===== src/rtl/alu_arbiter.sv =====
// Round-robin arbiter sharing one external ALU between two valid/ready requesters.
// Define ALU_ARB_STATS_EN to add saturating per-requester grant counters.
module alu_arbiter #(
    parameter int DATA_WIDTH = 32,
    parameter int STAT_WIDTH = 16
) (
    input  logic                  clk_i,
    input  logic                  rst_i,
    input  logic                  req0_valid_i,
    output logic                  req0_ready_o,
    input  logic [DATA_WIDTH-1:0] req0_a_i,
    input  logic [DATA_WIDTH-1:0] req0_b_i,
    input  logic [3:0]            req0_ctrl_i,
    input  logic                  req1_valid_i,
    output logic                  req1_ready_o,
    input  logic [DATA_WIDTH-1:0] req1_a_i,
    input  logic [DATA_WIDTH-1:0] req1_b_i,
    input  logic [3:0]            req1_ctrl_i,
    output logic                  rsp0_valid_o,
    input  logic                  rsp0_ready_i,
    output logic [DATA_WIDTH-1:0] rsp0_result_o,
    output logic                  rsp0_zero_o,
    output logic                  rsp0_err_o,
    output logic                  rsp1_valid_o,
    input  logic                  rsp1_ready_i,
    output logic [DATA_WIDTH-1:0] rsp1_result_o,
    output logic                  rsp1_zero_o,
    output logic                  rsp1_err_o,
    output logic [DATA_WIDTH-1:0] alu_a_o,
    output logic [DATA_WIDTH-1:0] alu_b_o,
    output logic [3:0]            alu_ctrl_o,
    input  logic [DATA_WIDTH-1:0] alu_result_i,
    input  logic                  alu_zero_i
`ifdef ALU_ARB_STATS_EN
    ,
    output logic [STAT_WIDTH-1:0] grant0_cnt_o,
    output logic [STAT_WIDTH-1:0] grant1_cnt_o
`endif
);

    localparam logic [1:0] IDLE = 2'd0;
    localparam logic [1:0] EXEC = 2'd1;
    localparam logic [1:0] RESP = 2'd2;

    logic [1:0]            state_reg;
    logic                  owner_reg;
    logic                  last_grant_reg;
    logic [DATA_WIDTH-1:0] alu_a_reg;
    logic [DATA_WIDTH-1:0] alu_b_reg;
    logic [3:0]            alu_ctrl_reg;
    logic [DATA_WIDTH-1:0] result_reg;
    logic                  zero_reg;
    logic                  err_reg;
    logic                  rsp_valid_reg;

    logic [1:0] valid_vec;
    logic [1:0] ready_vec;
    logic       grant;
    logic       accept;
    logic       rsp_ready_sel;

    assign valid_vec = {req1_valid_i, req0_valid_i};

    // A tie goes to whichever requester was not granted last.
    assign grant = valid_vec[1] & (~valid_vec[0] | ~last_grant_reg);

    generate
        for (genvar gi = 0; gi < 2; gi++) begin : gen_ready
            assign ready_vec[gi] = (state_reg == IDLE) & ~rst_i & valid_vec[gi]
                                   & (grant == gi[0]);
        end
    endgenerate

    assign accept        = |(valid_vec & ready_vec);
    assign rsp_ready_sel = owner_reg ? rsp1_ready_i : rsp0_ready_i;

    always_ff @(posedge clk_i or posedge rst_i) begin
        if (rst_i) begin
            state_reg      <= IDLE;
            owner_reg      <= 1'b0;
            last_grant_reg <= 1'b1;
            alu_a_reg      <= '0;
            alu_b_reg      <= '0;
            alu_ctrl_reg   <= '0;
            result_reg     <= '0;
            zero_reg       <= 1'b0;
            err_reg        <= 1'b0;
            rsp_valid_reg  <= 1'b0;
        end else begin
            case (state_reg)
                IDLE: begin
                    if (accept) begin
                        alu_a_reg      <= grant ? req1_a_i : req0_a_i;
                        alu_b_reg      <= grant ? req1_b_i : req0_b_i;
                        alu_ctrl_reg   <= grant ? req1_ctrl_i : req0_ctrl_i;
                        owner_reg      <= grant;
                        last_grant_reg <= grant;
                        state_reg      <= EXEC;
                    end
                end
                EXEC: begin
                    // Illegal op codes leave the ALU outputs undefined; never sample them.
                    if (alu_ctrl_reg >= 4'd10) begin
                        result_reg <= '0;
                        zero_reg   <= 1'b0;
                        err_reg    <= 1'b1;
                    end else begin
                        result_reg <= alu_result_i;
                        zero_reg   <= alu_zero_i;
                        err_reg    <= 1'b0;
                    end
                    rsp_valid_reg <= 1'b1;
                    state_reg     <= RESP;
                end
                RESP: begin
                    if (rsp_ready_sel) begin
                        rsp_valid_reg <= 1'b0;
                        err_reg       <= 1'b0;
                        state_reg     <= IDLE;
                    end
                end
                default: state_reg <= IDLE;
            endcase
        end
    end

    assign req0_ready_o  = ready_vec[0];
    assign req1_ready_o  = ready_vec[1];
    assign rsp0_valid_o  = rsp_valid_reg & ~owner_reg;
    assign rsp1_valid_o  = rsp_valid_reg & owner_reg;
    assign rsp0_result_o = result_reg;
    assign rsp1_result_o = result_reg;
    assign rsp0_zero_o   = zero_reg;
    assign rsp1_zero_o   = zero_reg;
    assign rsp0_err_o    = err_reg & ~owner_reg;
    assign rsp1_err_o    = err_reg & owner_reg;
    assign alu_a_o       = alu_a_reg;
    assign alu_b_o       = alu_b_reg;
    assign alu_ctrl_o    = alu_ctrl_reg;

`ifdef ALU_ARB_STATS_EN
    generate
        for (genvar gi = 0; gi < 2; gi++) begin : gen_cnt
            logic [STAT_WIDTH-1:0] cnt_reg;
            always_ff @(posedge clk_i or posedge rst_i) begin
                if (rst_i) begin
                    cnt_reg <= '0;
                end else if (valid_vec[gi] && ready_vec[gi] && !(&cnt_reg)) begin
                    cnt_reg <= cnt_reg + 1'b1;
                end
            end
        end
    endgenerate

    assign grant0_cnt_o = gen_cnt[0].cnt_reg;
    assign grant1_cnt_o = gen_cnt[1].cnt_reg;
`endif

endmodule


===== config.mk =====
export PLATFORM = ihp-sg13g2
export DESIGN_NAME = alu_arbiter
export DESIGN_NICKNAME = d
export VERILOG_FILES = /design/src/rtl/alu_arbiter.sv
export SDC_FILE = /design/constraint.sdc
export NUM_CORES = 1
export LEC_CHECK = 0
export BUFFER_PORTS_ARGS = -buffer_cell sg13g2_buf_2
export CELL_PAD_IN_SITES_DETAIL_PLACEMENT = 0
export CELL_PAD_IN_SITES_GLOBAL_PLACEMENT = 1
export CORE_ASPECT_RATIO = 0.9
export CORE_MARGIN = 18
export CORE_UTILIZATION = 34
export DETAILED_ROUTE_END_ITERATION = 12
export PLACE_DENSITY_LB_ADDON = 0.1
export REMOVE_ABC_BUFFERS = 1
export SETUP_SLACK_MARGIN = 0.15
export SLEW_MARGIN = 10
export SYNTH_ARGS = -nofsm -noshare
export SYNTH_HDL_FRONTEND = slang
export SYNTH_SLANG_ARGS = --single-unit

===== constraint.sdc =====
create_clock -name clk_i -period 3.1 [get_ports clk_i]
set_input_delay 0.31 -clock clk_i [delete_from_list [all_inputs] [get_ports clk_i]]
set_output_delay 0.31 -clock clk_i [all_outputs]
set_load 0.03 [all_outputs]

==> results of run 1 <==
==> tightest hold or removal path, cell delays in order <==
cell and delay [ns]:
buf_2 0.06, a22oi_1 0.06, inv_1 0.03
==> final cells by class <==
type,count,area share
flip-flops and latches,107,0.432
repair buffers,374,0.271
multi-input cells,218,0.187
clock buffers,17,0.0617
inverters,103,0.0466
clock inverters,5,0.00224
==> per-stage QoR <==
step / hold slack [ns] / power (W) / worst slack [ns] / utilization
6_report: 0.193 / 0.00626 / 1.53 / 0.492
5_1_grt: 0.165 / 0.00657 / 1.44 / 0.492
4_1_cts: 0.167 / 0.00633 / 1.51 / 0.492
3_5_place_dp: 0.289 / 0.00515 / 1.39 / 0.460
3_3_place_gp: 0.285 / 0.00513 / 1.49 / 0.460
2_1_floorplan: 0.273 / 0.00418 / 0.744 / -
==> worst max-delay path by stage <==
stage                      start      endpoint  slack, ns  cells after the start
finish              state_reg[0]  req0_ready_o       1.53                      4
global route        state_reg[0]  req0_ready_o       1.44                      4
CTS                 state_reg[0]  req0_ready_o       1.51                      4
detailed placement  req0_valid_i   alu_a_o[16]       1.39                      6
global placement    req0_valid_i    alu_a_o[0]       1.49                      6
floorplan                  rst_i    alu_a_o[0]       0.74                      1
==> per-layer routing <==
layer	routed length, um	vias to the layer above
Metal4	213	0
Metal5	0	-
Metal3	12200	38
Metal2	12700	2001
Metal1	-	2396
==> power breakdown <==
part	switching (W)	internal [W]	total (W)
clock	0.000382	0.000777	0.00116
sequential	0.000241	0.00271	0.00295
combinational	0.00140	0.000746	0.00215
total	0.00203	0.00423	0.00626
==> Yosys cell counts <==
cell type  count
mux2_1         1
buf_1         51
a22oi_1      101
a21o_1         2
nand3_1        1
inv_1        102
nor3_2         1
and2_1         2
buf_2         12
buf_4          3
buf_8          1
and3_1         2
nand2_1        5
nand3b_1      24
nand2b_1       4
nor2b_1        3
o21ai_1       72
inv_4          1
dfrbpq_1     107
==> cell families (layout without fill, tap and decap cells) <==
group / after synthesis / count (layout) / share of synthesized area
and+or+nand+nor: 42 / 42 / 0.0549
muxes: 1 / 1 / 0.00210
DFF: 107 / 107 / 0.608
buffers and inverters: 170 / 499 / 0.129
AOI/OAI and AO/OA: 175 / 175 / 0.206
==> out/metrics.cfg, run 1 <==
[grt]
antenna_found_initial=0
grt_max_degree=17
grt_pass1_vias=4802
track_usage=0.0855
grt.overflow.total=0
grt_use_metal2=0.198
metal4_usage=0
top_usage_layer=Metal2
grt_use_metal3=0.149
grt_pass1_wl_um=36000

[routing]
vias=4435
ant_nets=0
drt-vias-per-instance=5.38
drcViolationCount=0
initialDrtViolationCount=160
totalWireLength_um=25100
dr.pass1.iters=4
wl_per_cell_um=30.5

[setup_path]
critPathTopFamily=simple AND/OR/NAND/NOR gates
criticalPathCategory=flop to output pin
path_max_fanout=8
path_buf_inv=2
critPathRequiredTime_ns=2.79
reg2reg_slack_ns=1.65
critPathCaptureType=output pin
cp_common_cell=buf_2
r2r_cells=7
r2r-start=state_reg[0]
cp_slowest_cell=and3_1
slowest_delay_ns=0.29
worstPathCellList=nor3_2 > and3_1 > buf_2 > buf_2
worst_ep_arrival_time_ns=1.26
critPathLaunchType=flop
r2r-end=alu_b_o[26]

[placed_design]
gp_congestion=0.601
place_inst=802
io_buffers=314
placed_area_um2=11400
dp_hpwl_um=21400

[clocking]
cts_resized=0
cts_buffers=17
cts_tree=done
clk_pin_slew_ns=0.03
cts_sinks=107
post-cts-setup-buffer-count=0
cts_max_level=4
holdBufCountCts=0
clock_latency_ns=0.30
cts-root-buf=buf_8
cts_buffer_depth=2

[finish]
regArea_um2=5240
final_area_um2=12100
final_nets=996
area_growth_pct=40.8
layout_common_cells=buf_2, inv_1, dfrbpq_1
multi_input_area_um2=2270
drive_gt1_frac=0.405
final_common_cell=buf_2
nFillCells=1487
antennaDiodeCount=0
stdcell_count=824

[power]
ir_drop_uv=4560
power_density_nw_per_um2=516
leakage_nw=860

[timing]
setup_viol=0
skew_ns=0.00380
slew-limit-headroom=0.792
tightest_slew_ns=0.522
rsz0062_at_grt=no
slew_viol_final=0
timing.setup.tns_ns=0
report.final.hold_viol_count=0
finalCriticalPeriod_ns=1.57
drv_fanout=1
fmax_mhz=638
post-route-period-util=0.505

[run_status]
status=finished with violations
violations=max-fanout violations

[synth]
yosys.area.top_type=dfrbpq_1
ys_types=19
ys_seq_elements=107
synthCells=495
synth.top_cell.area_share=0.608
synth_area_leaders=dfrbpq_1, a22oi_1, o21ai_1
synth_area_um2=8620
syn_area_per_cell_um2=17.4
seq_area_frac_synth=0.608
ys.warnings.count=1

[die]
initial_core_util=0.349
taps=0
coreArea_um2=24700
ios=315
num_rows=39
dieHeight_um=187
die_area_um2=38100
die-width_um=204

[worst_hold_path]
holdPathStages=3
worstHoldStart=alu_result_i[4]
min_path_type=input port to flop
whs_endpoint=rsp0_result_o[4]

[run]
cap_violations=0

Note: power is estimated with default switching activity, not from simulation.
==> inputs of run 2 (changes only) <==
Clock period 3.1 ns to 1.45 ns, I/O delays scaled along.
==> run 2 against run 1 <==
The run still ends with max-fanout violations unresolved. Combinational power is 120% higher. Global-route usage is 0.26 points higher. Critical endpoint is now req1_ready_o. Die area stayed put. Setup slack worse by 1.3 ns. Hold slack worse by 0.17 ns.
==> out/metrics.cfg, run 2 (same netlist as run 1, synthesis figures left out) <==
[run_status]
status=finished with violations
violations=max-fanout violations

[clocking]
cts_buffer_depth=2  ; unchanged
cts_sinks=107  ; unchanged
clk_pin_slew_ns=0.03  ; about the same
cts_max_level=4  ; unchanged
cts_tree=done
clock_latency_ns=0.30  ; about the same
cts-root-buf=buf_8
cts_buffers=17  ; unchanged

[power]
comb_power_share=0.352  ; +0.009
leakage_nw=845  ; -1.7%
intPower_w=0.00916  ; +120%
power_density_nw_per_um2=1080  ; +110%
p_switching_w=0.00439  ; +120%
clkPwrFrac=0.183  ; -0.002
ir_drop_uv=10600  ; +130%
finalPower_w=0.0136  ; +120%
switching_share=0.324  ; about the same
power_frac_seq=0.465  ; -0.006

[setup_path]
slowest_delay_ns=0.20  ; -0.09 ns
r2r_cells=7  ; unchanged
criticalPathCategory=flop to output pin
worstPathCellList=nor3_2 > and3_2 > buf_8 > buf_4 > buf_8
critPathTopFamily=simple AND/OR/NAND/NOR gates
critPathRequiredTime_ns=1.31  ; -1.48 ns
cp_slowest_cell=and3_2
worst_ep_arrival_time_ns=1.12  ; -0.14 ns
path_max_fanout=8  ; unchanged
path_buf_inv=3  ; +1
critPathLaunchType=flop
cp_common_cell=buf_8
critPathCaptureType=output pin
crit_cells=5  ; +1

[routing]
dr.pass1.iters=4  ; unchanged
wl_metal3_um=12200  ; +0.44%
vias=4607  ; +3.9%
drt-vias-per-instance=5.42  ; +0.70%
ant_nets=0  ; unchanged
wl_per_cell_um=30.3  ; -0.50%
dr_wl_metal4_um=286  ; +34%
initialDrtViolationCount=168  ; +5.0%
totalWireLength_um=25800  ; +2.6%
wl_metal2_um=13200  ; +4.2%
drcViolationCount=0  ; unchanged

[run]
cap_violations=0  ; unchanged

[timing]
report.final.hold_viol_count=0  ; unchanged
drv_fanout=1  ; unchanged
fin_hold_ws_ns=0.0203  ; -0.172 ns
fmax_mhz=793
tightest_slew_ns=0.235  ; -0.288 ns
setup_viol=0  ; unchanged
slew-limit-headroom=0.906  ; +0.115
rsz0062_at_grt=yes
finalCriticalPeriod_ns=1.26
post-route-period-util=0.870
slew_viol_final=0  ; unchanged
skew_ns=0.0113  ; +0.00754 ns

[placed_design]
gp_congestion=0.595  ; -1.1%
dp_hpwl_um=21600  ; +0.84%
io_buffers=314  ; unchanged

[die]
num_rows=39  ; unchanged
ios=315  ; unchanged
coreArea_um2=24700  ; unchanged
taps=0  ; unchanged
die-width_um=204  ; unchanged
initial_core_util=0.349  ; unchanged
dieHeight_um=187  ; unchanged
die_area_um2=38100  ; unchanged

[grt]
grt_max_degree=17  ; unchanged
antenna_found_initial=0  ; unchanged
grt.overflow.total=0  ; unchanged
track_usage=0.0881  ; +0.00264
grt_pass1_vias=5009  ; +4.3%
grt_pass1_wl_um=37100  ; +2.8%

[finish]
nFillCells=1461  ; -1.7%
antennaDiodeCount=0  ; unchanged
layout_common_cells=buf_2, inv_1, dfrbpq_1
final_nets=1022  ; +2.6%
final_common_cell=buf_2
area_growth_pct=45.7
drive_gt1_frac=0.422  ; +0.0170

[worst_hold_path]
min_path_type=input port to flop
holdPathStages=3  ; unchanged

[run 2: cell count changes in the layout (fill, tap and decap cells not counted), moves of 2 or more]
cell and change:
buf_8 +5, buf_4 +4, buf_1 -6, buf_2 +12, dlygate4sd3_1 +11, and3_2 +2
and3_1 -2
[run 2: stage by stage]
stage	instances	TNS [ns]	cell area, um2	setup WS, ns	utilization
floorplan	428	-117.33	8080	-0.741	-
global placement	810	0	11500	0.249	0.465
detailed placement	812	0	11500	0.118	0.466
CTS	839	0	12300	0.128	0.500
global route	850	0	12600	0.125	0.509
finish	850	0	12600	0.188	0.509
[run 2: path summary, 6_finish.rpt]
| kind | start | endpoint | slack, ns |
|---|---|---|---|
| max in group asynchronous | rst_i | alu_b_o[16] | 0.77 |
| max reg2reg | state_reg[1] | alu_a_o[13] | 0.23 |
| max | state_reg[1] | req1_ready_o | 0.19 |
| min in group asynchronous | rst_i | rsp0_result_o[5] | 0.21 |
| min | alu_result_i[4] | rsp0_result_o[4] | 0.02 |
| min reg2reg | rsp_valid_reg | rsp_valid_reg | 0.29 |
[run 2: area by class of cell]
| type | count | area (um2) | area share |
|---|---|---|---|
| Clock inverter | 5 | 27.2 | 0.00217 |
| Clock buffer | 17 | 749 | 0.0596 |
| Multi-Input combinational cell | 218 | 2270 | 0.181 |
| Timing Repair Buffer | 400 | 3710 | 0.295 |
| Inverter | 103 | 566 | 0.0450 |
| Sequential cell | 107 | 5240 | 0.417 |
[run 2: what timing repair did]
item / CTS / global route
setup endpoints to repair: 2 / 43
endpoints found under the hold margin: 2 / 9
gates resized for setup: 5 / 13
setup buffers: 3 / 2
pin swaps: 3 / 3
hold buffers: 2 / 9
[run 2: power by group through the flow]
stage	logic, W	clock network, W	registers, W
after floorplan	0.00117	0	0.00776
after global placement	0.00473	0	0.00631
after detailed placement	0.00476	0	0.00632
after CTS	0.00478	0.00253	0.00631
after global routing	0.00515	0.00265	0.00642
final	0.00477	0.00248	0.00630
[run 2: per-layer routing]
layer   track usage  share of wire  up-vias
Metal4      0.00145          0.011        0
Metal1            -              -     2452
Metal5            0              0        -
Metal3        0.148           0.48       48
Metal2        0.211           0.51     2107
[run 2: worst register-to-register path: cells and delay by family, from the launching register on]
kind                   cells  stage delay (ns)
AO/OA/AOI/OAI              2             0.24
buffers and inverters      4             0.53
flip-flops                 1             0.19
AND/OR/NAND/NOR            1             0.14
